$ cat src/rtl/playback_sequencer.sv
// Tracker playback sequencer: debounced play/pause button, stop/rewind, and a
// tick prescaler that steps through the lines of a phrase at a programmable speed.
module playback_sequencer #(
    parameter int TICK_DIV        = 250000,
    parameter int DEBOUNCE_CYCLES = 120000,
    parameter int NUM_LINES       = 16
) (
    input  logic                         clk,
    input  logic                         rst_active_low,
    input  logic                         play_button,
    input  logic                         stop_req,
    input  logic [3:0]                   ticks_per_line,
    output logic [$clog2(NUM_LINES)-1:0] line_count,
    output logic                         line_strobe,
    output logic                         tick_strobe,
    output logic                         phrase_wrap,
    output logic                         playing,
    output logic [1:0]                   state_dbg
);

    localparam int LW = $clog2(NUM_LINES);
    localparam int PW = $clog2(TICK_DIV);
    localparam int DW = $clog2(DEBOUNCE_CYCLES + 1);
    localparam logic [PW-1:0] PRESC_LAST = PW'(TICK_DIV - 1);
    localparam logic [LW-1:0] LINE_LAST  = LW'(NUM_LINES - 1);
    localparam logic [DW-1:0] DEB_FULL   = DW'(DEBOUNCE_CYCLES);

    typedef enum logic [1:0] {
        ST_STOPPED = 2'd0,
        ST_PLAYING = 2'd1,
        ST_PAUSED  = 2'd2
    } state_e;

    logic          sync1_q, sync2_q, last_q;
    logic [1:0]    fill_q;
    logic [DW-1:0] run_q, run_d;
    logic          sample_valid, stable;
    logic          accepted_q, armed_q, press_q;

    // The two samples that leave the synchronizer right after reset are the
    // flops' reset value, not the pin, so the debouncer ignores them.
    assign sample_valid = fill_q[1];

    always_comb begin
        run_d = DW'(1);
        if (!sample_valid) begin
            run_d = '0;
        end else if (sync2_q == last_q) begin
            run_d = (run_q == DEB_FULL) ? run_q : run_q + DW'(1);
        end
    end

    assign stable = sample_valid && (run_d == DEB_FULL);

    // A press needs a debounced low first, so a button held through reset
    // release never counts as a press.
    always_ff @(posedge clk or negedge rst_active_low) begin
        if (!rst_active_low) begin
            sync1_q    <= 1'b0;
            sync2_q    <= 1'b0;
            last_q     <= 1'b0;
            fill_q     <= 2'b00;
            run_q      <= '0;
            accepted_q <= 1'b0;
            armed_q    <= 1'b0;
            press_q    <= 1'b0;
        end else begin
            sync1_q <= play_button;
            sync2_q <= sync1_q;
            last_q  <= sync2_q;
            fill_q  <= {fill_q[0], 1'b1};
            run_q   <= run_d;
            press_q <= stable && sync2_q && !accepted_q && armed_q;
            if (stable) begin
                accepted_q <= sync2_q;
                if (!sync2_q) begin
                    armed_q <= 1'b1;
                end
            end
        end
    end

    state_e        state_q;
    logic [PW-1:0] presc_q;
    logic [3:0]    tick_in_line_q, eff_tpl_q, tpl_clamped;

    assign tpl_clamped = (ticks_per_line == 4'd0) ? 4'd1 : ticks_per_line;
    assign state_dbg   = state_q;

    always_ff @(posedge clk or negedge rst_active_low) begin
        if (!rst_active_low) begin
            state_q        <= ST_STOPPED;
            presc_q        <= '0;
            tick_in_line_q <= '0;
            eff_tpl_q      <= 4'd1;
            line_count     <= '0;
            line_strobe    <= 1'b0;
            tick_strobe    <= 1'b0;
            phrase_wrap    <= 1'b0;
            playing        <= 1'b0;
        end else begin
            line_strobe <= 1'b0;
            tick_strobe <= 1'b0;
            phrase_wrap <= 1'b0;
            if (stop_req) begin
                state_q        <= ST_STOPPED;
                presc_q        <= '0;
                tick_in_line_q <= '0;
                line_count     <= '0;
                playing        <= 1'b0;
            end else if (press_q) begin
                case (state_q)
                    ST_STOPPED: begin
                        state_q        <= ST_PLAYING;
                        playing        <= 1'b1;
                        line_count     <= '0;
                        line_strobe    <= 1'b1;
                        presc_q        <= '0;
                        tick_in_line_q <= '0;
                        eff_tpl_q      <= tpl_clamped;
                    end
                    ST_PLAYING: begin
                        state_q <= ST_PAUSED;
                        playing <= 1'b0;
                    end
                    default: begin
                        state_q <= ST_PLAYING;
                        playing <= 1'b1;
                    end
                endcase
            end else if (state_q == ST_PLAYING) begin
                if (presc_q == PRESC_LAST) begin
                    presc_q     <= '0;
                    tick_strobe <= 1'b1;
                    if (tick_in_line_q == eff_tpl_q - 4'd1) begin
                        // Line boundary: new speed is picked up only here.
                        tick_in_line_q <= '0;
                        line_strobe    <= 1'b1;
                        eff_tpl_q      <= tpl_clamped;
                        if (line_count == LINE_LAST) begin
                            line_count  <= '0;
                            phrase_wrap <= 1'b1;
                        end else begin
                            line_count <= line_count + LW'(1);
                        end
                    end else begin
                        tick_in_line_q <= tick_in_line_q + 4'd1;
                    end
                end else begin
                    presc_q <= presc_q + PW'(1);
                end
            end
        end
    end

endmodule

$ cat config.mk
export PLATFORM = ihp-sg13g2
export DESIGN_NAME = playback_sequencer
export DESIGN_NICKNAME = d
export VERILOG_FILES = /design/src/rtl/playback_sequencer.sv
export SDC_FILE = /design/constraint.sdc
export NUM_CORES = 1
export LEC_CHECK = 0
export ABC_CLOCK_PERIOD_IN_PS = 2700
export BUFFER_PORTS_ARGS = -buffer_cell sg13g2_buf_2
export CORE_ASPECT_RATIO = 2
export CORE_UTILIZATION = 55
export CTS_CLUSTER_DIAMETER = 200
export DETAILED_ROUTE_END_ITERATION = 6
export PLACE_DENSITY = 0.85
export SYNTH_ARGS = -nofsm -noshare
export SYNTH_HDL_FRONTEND = slang
export SYNTH_SLANG_ARGS = --single-unit
$ cat constraint.sdc
create_clock -name clk -period 2.7 [get_ports clk]
set_input_delay 0.27 -clock clk [delete_from_list [all_inputs] [get_ports clk]]
set_output_delay 0.27 -clock clk [all_outputs]
set_load 0.05 [all_outputs]
==> results of run 1 <==
[registers in the layout, summed over array words and instances (netlist names)]
name	cells
fill_q	2
phrase_wrap	1
press_q	1
line_strobe	1
run_q	17
tick_in_line_q	4
tick_strobe	1
accepted_q	1
state_dbg	2
last_q	1
armed_q	1
sync1_q	1
presc_q	18
eff_tpl_q	4
sync2_q	1
line_count	4
[worst max path at each step]
stage               slack (ns)        from  depth (start not counted)            to
global placement          1.15  presc_q[7]                          6  eff_tpl_q[2]
floorplan                 1.37  presc_q[7]                          6  eff_tpl_q[1]
CTS                       1.09  presc_q[7]                          6  eff_tpl_q[2]
global route              0.95  presc_q[7]                          6  eff_tpl_q[3]
detailed placement        1.12  presc_q[7]                          6  eff_tpl_q[3]
finish                    1.07  presc_q[7]                          7   presc_q[16]
[power breakdown]
part           internal [uW]  switching (uW)
combinational           18.3            44.1
sequential              1210            7.59
clock                    450             247
[cells in the mapped netlist (4+ instances only)]
master and number:
nor4_1 8, and2_1 7, nor2b_1 8, nand3_1 23, o21ai_1 19, or2_1 4, xnor2_1 13, dfrbpq_1 60
inv_1 15, nor3_1 7, mux2_1 6, nand4_1 14, buf_1 5, a21o_1 8, nor2_1 41, xor2_1 21
nand2_1 21, a21oi_1 8
[layer usage]
metal | vias to the layer above | share of wire | wire length [um] | GRT usage
Metal1 | 1219 | - | - | -
Metal2 | 1106 | 0.61 | 5320 | 0.218
Metal3 | 87 | 0.34 | 2950 | 0.0858
Metal4 | 0 | 0.054 | 469 | 0.00486
Metal5 | - | 0 | 0 | 0
[area by class of cell]
| class | instances | area (sq um) | area share |
|---|---|---|---|
| Clock buffer | 17 | 392 | 0.0642 |
| Clock inverter | 4 | 21.8 | 0.00357 |
| Timing Repair Buffer | 35 | 294 | 0.0482 |
| Multi-Input combinational cell | 230 | 2370 | 0.388 |
| Tie cell | 1 | 7.26 | 0.00119 |
| Inverter | 15 | 81.6 | 0.0134 |
| Sequential cell | 60 | 2940 | 0.482 |
[through the flow]
step	hold slack [ns]	instances	total power [uW]
2_1_floorplan	0.184	312	1260
3_3_place_gp	0.184	340	1290
3_5_place_dp	0.189	340	1290
4_1_cts	0.0177	361	1990
5_1_grt	0.102	362	2040
6_report	0.116	362	1980
[kinds of logic after synthesis]
kind of cell	after synthesis	synth area share
and+or+nand+nor	151	0.251
AOI/OAI and AO/OA	39	0.0730
buffers and inverters	21	0.0233
xor gates and xnor gates	34	0.0907
other	1	0.00133
muxes	6	0.0200
DFF	60	0.540
[worst register-to-register path, stage by stage, from the launching register on]
cell	delay, ns
dfrbpq_1	0.22
nor2b_1	0.12
nand4_1	0.19
nor4_2	0.36
a21o_1	0.25
buf_1	0.18
nor2_1	0.07
a21o_1	0.11
==> summary.md, run 1 <==
| Metric | Value |
|---|---|
| Status | `finished, violations left` |
| Failing checks | `max-fanout violations` |
| Hold bufs inserted after CTS | `0` |
| Post_cts resized | `0` |
| Worst r2r src | `presc_q[7]` |
| Max_slew headroom | `0.864` |
| Fin crit share | `0.603` |
| Final wirelength | `8740 um` |
| PnR worst setup slack | `1.07 ns` |
| Cells taking the most area after synthesis | `dfrbpq_1 (54%), xor2_1 (5.6%), nor2_1 (5.5%)` |
| CTS root buf | `buf_4` |
| Final Hold Viols | `0` |
| Critical path launch point type | `register` |
| Mapped Cells | `312` |
| Post-route cell area | `0.00610 sq mm` |
| Cell mode on critical path | `a21o_1` |
| CP max stage delay | `0.36 ns` |
| Main synth FF type | `dfrbpq_1` |
| CP delay by family, top | `simple AND/OR/NAND/NOR gates` |
| Antenna-violating nets left | `0` |
| Initial core utilization | `0.574` |
| Worst min-delay path class | `in2reg` |
| Pre-CTS setup slack | `1.12 ns` |
| Area leader, netlist | `dfrbpq_1` |
| I/O pin count | `18` |
| Worst VDD drop | `0.00538 V` |
| Mapped Nets | `320` |
| Number of port buffers | `17` |
| Final Critical Period | `1.63 ns` |
| P_leak | `0.241 uW` |
| Initial antenna violation count | `0` |
| Total number of vias | `2,412` |
| Seq cells post-synth | `60` |
| Vias in the first global route | `2,346` |
| Layout fillers | `474` |
| Final nets | `368` |
| Num CTS Buffers | `17` |
| Worst Tran Pin Value | `0.342 ns` |
| RSZ-0062 raised after global routing | `false` |
| Hold_sp | `stop_req` |
| Post-synth cell types | `31` |
| Die footprint | `0.0185 sq mm` |
| Die width | `105 um` |
| Row Count | `36` |
| DRC | `0` |
| Die height | `176 um` |
| Sink Count | `60` |
| Final Max Tran Viols | `0` |
| CP Cell Sequence | `nor2b_1, nand4_1, nor4_2, a21o_1, buf_1, nor2_1, a21o_1` |
| DR iter-0 viols | `246` |
| # diodes | `0` |
| Mean area per synthesized cell | `17.4 sq um` |
| Core footprint | `0.00947 sq mm` |
| Final Skew | `0.00317 ns` |
| CTS tree | `done` |
| Worst reg2reg path depth | `7` |
| DR WL/cell | `24.1 um` |
| Clock Tree Buf Depth | `2` |
| Post-CTS setup buffers | `0` |
| Gpl congestion | `0.478` |
| Final-report setup violation count | `0` |
| Share of layout cells above drive strength 1 | `0.110` |
| Drt first pass iters | `4` |
| Top cell type's share of synthesized area | `0.540` |
| FF-to-FF End | `presc_q[16]` |
| Largest net degree at the start of global routing | `17` |
| Most common cell after layout, fill and taps aside | `dfrbpq_1` |
| Max-fanout violation count | `1` |
| Sequential share of the synthesized area | `0.540` |
| Max Cap Viol | `0` |
| Hpwl dp | `6580 um` |
| CP Capture Type | `register` |
| Ys Warns | `1` |
| Finished Core Util | `0.644` |
| Crit Path Max Fanout | `7` |
| Overflow after GRT | `0` |
| Most frequent cells in the layout | `dfrbpq_1 (60), nor2_1 (41), nand3_1 (23)` |
| Clock-pin slew on the worst setup and hold paths | `0.03 ns` |
| All-Layer GR Usage | `0.0734` |
| Hold Path End | `state_dbg[1]` |
| Max stage delay cell, worst path | `nor4_2` |
| Layout area overhead | `12.2%` |
| # H-tree levels | `4` |
| Hold depth | `2` |
| CP required | `2.92 ns` |
| TAP cells | `0` |
| WS Path Type | `reg2reg` |
| TNS Setup | `0 ns` |
| Critical Path AT | `1.84 ns` |
| Placed cell areas | `0.00567 sq mm` |
| Skew-Pair Late Insertion Delay | `0.33 ns` |
| Vias per cell | `6.66` |
| R2R setup slack | `1.07 ns` |
| Fmax | `615 MHz` |
| Worst path bufs/invs | `1` |
| Synthesized cell area | `0.00544 sq mm` |
| Power Dens Cells | `324 mW/mm^2` |
| First-pass GRT wire length | `14,600 um` |
Note: power is estimated with default switching activity, not from simulation.
==> run 2, diff against run 1 <==
Settings changed: ABC_CLOCK_PERIOD_IN_PS 2700 to 1500.
Clock period 2.7 ns to 1.5 ns, I/O delays scaled along.
==> run 2 against run 1 <==
Utilization increased by 2.3 points. Clock power rose by 81%. Die area unchanged. Largest power group unchanged. Sequential power grew 80%. Critical path depth did not move. First-iteration DRC count decreased by 22%. Power rose by 81%. Cell count increased by 5.8%. Setup slack worse by 1.0 ns. Fmax grew 13%. The flow still finishes with violations (max-fanout violations). Critical endpoint is now accepted_q. Via count grew 5.7%.
==> summary.md, run 2 (synthesized netlist as in run 1, its figures left out) <==
| Metric | Value |
|---|---|
| Cell mode on critical path | `nand4_1` |
| Drt first pass iters | `4` |
| Die width | `105 um` |
| Logic pwr share | `0.035` |
| Sink Count | `60` |
| Max reg flops | `18` |
| Largest net degree at the start of global routing | `17` |
| Tightest hold margin | `0.0613 ns` |
| Failing checks | `max-fanout violations` |
| Power Dens Cells | `566 mW/mm^2` |
| Antenna-violating nets left | `0` |
| Total number of vias | `2,549` |
| Number of port buffers | `17` |
| Vias in the first global route | `2,373` |
| Gpl congestion | `0.477` |
| Critical path launch point type | `register` |
| Pre-CTS setup slack | `0.0136 ns` |
| Max stage delay cell, worst path | `nand4_1` |
| Most common cell after layout, fill and taps aside | `dfrbpq_1` |
| Register area | `0.00294 sq mm` |
| Num CTS Buffers | `17` |
| WS Path Type | `reg2reg` |
| Share of layout cells above drive strength 1 | `0.128` |
| Row Count | `36` |
| Layout fillers | `448` |
| Core footprint | `0.00947 sq mm` |
| Final wirelength | `9780 um` |
| Overflow after GRT | `0` |
| Placed Cells | `351` |
| Area of the multi-input gates | `0.00238 sq mm` |
| Final Critical Period | `1.44 ns` |
| Initial antenna violation count | `0` |
| Placed cell areas | `0.00576 sq mm` |
| Worst Tran Pin Value | `0.312 ns` |
| Clock-pin slew on the worst setup and hold paths | `0.03 ns` |
| Status | `finished, violations left` |
| Worst min-delay path class | `in2reg` |
| Max_slew headroom | `0.876` |
| CTS tree | `done` |
| Initial core utilization | `0.574` |
| All-Layer GR Usage | `0.0782` |
| TAP cells | `0` |
| CP required | `1.71 ns` |
| Clock Tree Buf Depth | `2` |
| PnR worst setup slack | `0.0624 ns` |
| Fmax | `696 MHz` |
| Die footprint | `0.0185 sq mm` |
| Final Max Tran Viols | `0` |
| RSZ-0062 raised after global routing | `true` |
| Most frequent cells in the layout | `dfrbpq_1 (60), nor2_1 (41), buf_1 (27)` |
| Largest Register | `presc_q` |
| Vias per cell | `6.66` |
| Max Cap Viol | `0` |
| DRC | `0` |
| First-pass GRT wire length | `15,500 um` |
| Layout area overhead | `16.1%` |
| DR iter-0 viols | `192` |
| # H-tree levels | `4` |
| DR WL/cell | `25.5 um` |
| Sw frac | `0.151` |
| Switch Pwr | `541 uW` |
| CP max stage delay | `0.23 ns` |
| CTS root buf | `buf_4` |
| Critical Path AT | `1.65 ns` |
| Die height | `176 um` |
| CP Capture Type | `register` |
| Fin crit share | `0.958` |
| Final Skew | `0.00565 ns` |
| Final nets | `389` |
| Worst VDD drop | `0.00489 V` |
| P_leak | `0.233 uW` |
| Final-report setup violation count | `0` |
| Max-fanout violation count | `1` |
| Final Hold Viols | `0` |
| Pint | `3030 uW` |
| Hpwl dp | `6840 um` |
| Non-Filler Instances | `383` |
| I/O pin count | `18` |
| TNS Setup | `0 ns` |
| Largest registers | `presc_q: 18 flops, run_q: 17 flops` |
| # diodes | `0` |
| Clock share of power | `0.351` |
| Skew-Pair Late Insertion Delay | `0.33 ns` |
| Power share of the sequential group | `0.614` |
| CP Cell Sequence | `nand4_1, nor2_1, nand3_1, xnor2_1, nand4_1, buf_4, mux2_1` |
| Post-route cell area | `0.00632 sq mm` |
| Crit Path Max Fanout | `4` |
[run 2: cell count changes in the layout (fill, tap and decap cells not counted), sizes merged]
cell         before  now
buf              51   68
dlygate4sd3       1    5
[run 2: final cells by class]
| type | count | area share |
|---|---|---|
| Tie cell | 1 | 0.00115 |
| Clock buffer | 17 | 0.0620 |
| Inverter | 15 | 0.0129 |
| Timing Repair Buffer | 56 | 0.0793 |
| Clock inverter | 4 | 0.00345 |
| Multi-Input combinational cell | 230 | 0.376 |
| Sequential cell | 60 | 0.465 |
[run 2: power by group through the flow]
stage                     clock [uW]  combinational (uW)  sequential (uW)
after floorplan                    0                39.8             2230
after global placement             0                 113             2210
after detailed placement           0                 115             2220
after CTS                       1280                 119             2190
after global routing            1350                 137             2200
final                           1260                 125             2200
[run 2: worst paths after layout]
check	from	to	slack, ns	depth (start not counted)
min in group asynchronous	rst_active_low	line_count[1]	0.07	1
worst max-delay path	run_q[2]	accepted_q	0.06	7
worst min register to register	fill_q[0]	fill_q[1]	0.19	0
worst max register to register	run_q[2]	accepted_q	0.06	7
worst min-delay path	ticks_per_line[0]	eff_tpl_q[0]	0.06	3
max in group asynchronous	rst_active_low	run_q[13]	0.96	3
[run 2: through the flow]
stage          total power, uW   util
2_1_floorplan             2270      -
3_3_place_gp              2330  0.608
3_5_place_dp              2330  0.608
4_1_cts                   3590  0.657
5_1_grt                   3690  0.667
6_report                  3580  0.667
[run 2: timing repair]
| item | in CTS | in global routing |
|---|---|---|
| endpoints found under the setup margin | 1 | 16 |
| pin swaps | 1 | 5 |
| hold buffers | 2 | 3 |
| setup buffers | 1 | 5 |
| hold endpoints to repair | 2 | 3 |
| resized for setup | 0 | 4 |
[run 2: critical path: cells and delay by family (launching register included)]
family	cells	cell delay, ns
and+or+nand+nor	4	0.70
DFF	1	0.22
xor gates and xnor gates	1	0.16
muxes	1	0.13
buffers and inverters	1	0.11
[run 2: metal layers]
layer,GRT usage,wire length (um),vias up
Metal5,0,0,-
Metal4,0.00281,830,0
Metal3,0.0886,3200,116
Metal2,0.238,5760,1163
Metal1,-,-,1270
==> run 3, diff against run 2 <==
Settings changed: PLACE_DENSITY 0.85 to 0.73.
==> run 3 against run 2 <==
The flow still finishes with violations (max-fanout violations). Largest cell class unchanged. First-iteration DRC count decreased by 26%. Critical path type unchanged. Non-clock buffer count increased by 12. Combinational power about the same. Final area increased by 1.4%.
==> summary.md, run 3 (synthesized netlist as in run 1, its figures left out) <==
| Metric | Value |
|---|---|
| Status | `finished, violations left` |
| Failing checks | `max-fanout violations` |
| PnR worst setup slack | `0.0895 ns` |
| Critical path launch point type | `register` |
| Worst Tran Pin Value | `0.242 ns` |
| Share of layout cells above drive strength 1 | `0.122` |
| Hpwl dp | `6860 um` |
| # diodes | `0` |
| Largest net degree at the start of global routing | `17` |
| Die height | `176 um` |
| Critical Path AT | `1.62 ns` |
| Max Cap Viol | `0` |
| Max-fanout violation count | `1` |
| CP required | `1.71 ns` |
| Core footprint | `0.00947 sq mm` |
| First-pass GRT wire length | `15,200 um` |
| Final nets | `401` |
| Final wirelength | `9270 um` |
| Area of the multi-input gates | `0.00237 sq mm` |
| DRC | `0` |
| Most frequent cells in the layout | `dfrbpq_1 (60), nor2_1 (40), buf_1 (39)` |
| Die width | `105 um` |
| Initial core utilization | `0.574` |
| All-Layer GR Usage | `0.0767` |
| CTS root buf | `buf_4` |
| Largest Register | `presc_q` |
| DR iter-0 viols | `143` |
| Final Hold Viols | `0` |
| Post-route cell area | `0.00641 sq mm` |
| Num CTS Buffers | `17` |
| Worst min-delay path class | `in2reg` |
| Clock share of power | `0.351` |
| Switch Pwr | `542 uW` |
| Worst VDD drop | `0.00505 V` |
| Clock-pin slew on the worst setup and hold paths | `0.03 ns` |
| CP Capture Type | `register` |
| DR WL/cell | `23.5 um` |
| R2R setup slack | `0.09 ns` |
| Layout fillers | `457` |
| Sink Count | `60` |
| Max reg flops | `18` |
| Skew-Pair Late Insertion Delay | `0.33 ns` |
| TAP cells | `0` |
| Vias in the first global route | `2,403` |
| TNS Setup | `0 ns` |
| Final-report setup violation count | `0` |
| # H-tree levels | `4` |
| Vias per cell | `6.31` |
| RSZ-0062 raised after global routing | `true` |
| Fin crit share | `0.940` |
| Largest registers | `presc_q: 18 flops, run_q: 17 flops` |
| Initial antenna violation count | `0` |
| Power Dens Cells | `558 mW/mm^2` |
| Layout area overhead | `17.8%` |
| WS Path Type | `reg2reg` |
| Register area | `0.00294 sq mm` |
| Row Count | `36` |
| Tot Pwr | `3580 uW` |
| Fmax | `709 MHz` |
| Final Max Tran Viols | `0` |
| Placed cell areas | `0.00580 sq mm` |
| P_leak | `0.225 uW` |
| Final Skew | `0.00701 ns` |
| Power share of the sequential group | `0.614` |
| CTS tree | `done` |
| Final Critical Period | `1.41 ns` |
| Pre-CTS setup slack | `0.0548 ns` |
| Drt first pass iters | `4` |
| Clock Tree Buf Depth | `2` |
| Total number of vias | `2,491` |
| Max_slew headroom | `0.904` |
| Logic pwr share | `0.035` |
| I/O pin count | `18` |
| Number of port buffers | `17` |
| Gpl congestion | `0.455` |
| Pint | `3040 uW` |
| Tightest hold margin | `0.0456 ns` |
| Sw frac | `0.152` |
| Antenna-violating nets left | `0` |
| Crit Path Max Fanout | `6` |
| Overflow after GRT | `0` |
| Die footprint | `0.0185 sq mm` |
| Most common cell after layout, fill and taps aside | `dfrbpq_1` |
run 3: cell types whose count changed in the layout (fill, tap and decap cells not counted), sizes merged:
cell  delta
buf     +12
run 3: metal layers:
metal   wire length (um)  GRT usage
Metal5                 0          0
Metal4               511    0.00204
Metal3              3090     0.0920
Metal2              5670      0.228
run 3: through the flow:
step / utilization / instances
floorplan: - / 312
global placement: 0.612 / 357
detailed placement: 0.612 / 357
CTS: 0.660 / 380
global route: 0.677 / 395
finish: 0.677 / 395
run 3: power by group through the flow:
stage,combinational [uW],sequential [uW],clock (uW)
2_1_floorplan,39.8,2230,0
3_5_place_dp,117,2220,0
4_1_cts,121,2200,1280
5_1_grt,141,2200,1350
3_3_place_gp,115,2220,0
6_report,127,2200,1250
run 3: path summary, 6_finish.rpt:
check	from	end	cells after the start
worst min register to register	fill_q[0]	fill_q[1]	0
worst max-delay path	presc_q[6]	eff_tpl_q[2]	8
worst min-delay path	ticks_per_line[0]	eff_tpl_q[0]	3
worst max register to register	presc_q[6]	eff_tpl_q[2]	8
min in group asynchronous	rst_active_low	presc_q[13]	1
max in group asynchronous	rst_active_low	sync1_q	3
run 3: critical path, stage by stage (launching register included):
cell      delay [ns]
dfrbpq_1        0.23
nor2_2          0.08
nand4_1         0.15
nor4_2          0.23
buf_1           0.13
and4_1          0.16
o21ai_1         0.09
buf_8           0.10
mux2_1          0.13
run 3: final cells by class:
class	count	area share
tie cells	1	0.00113
flip-flops and latches	60	0.459
clock inverters	4	0.00340
inverters	15	0.0127
clock buffers	17	0.0612
multi-input cells	230	0.370
repair buffers	68	0.0931
run 3: repair_timing:
action / 4_1_cts / 5_1_grt
resized for setup: 0 / 1
setup buffers: 0 / 12
endpoints found under the setup margin: 0 / 13
endpoints found under the hold margin: 2 / 3
hold buffers: 2 / 3
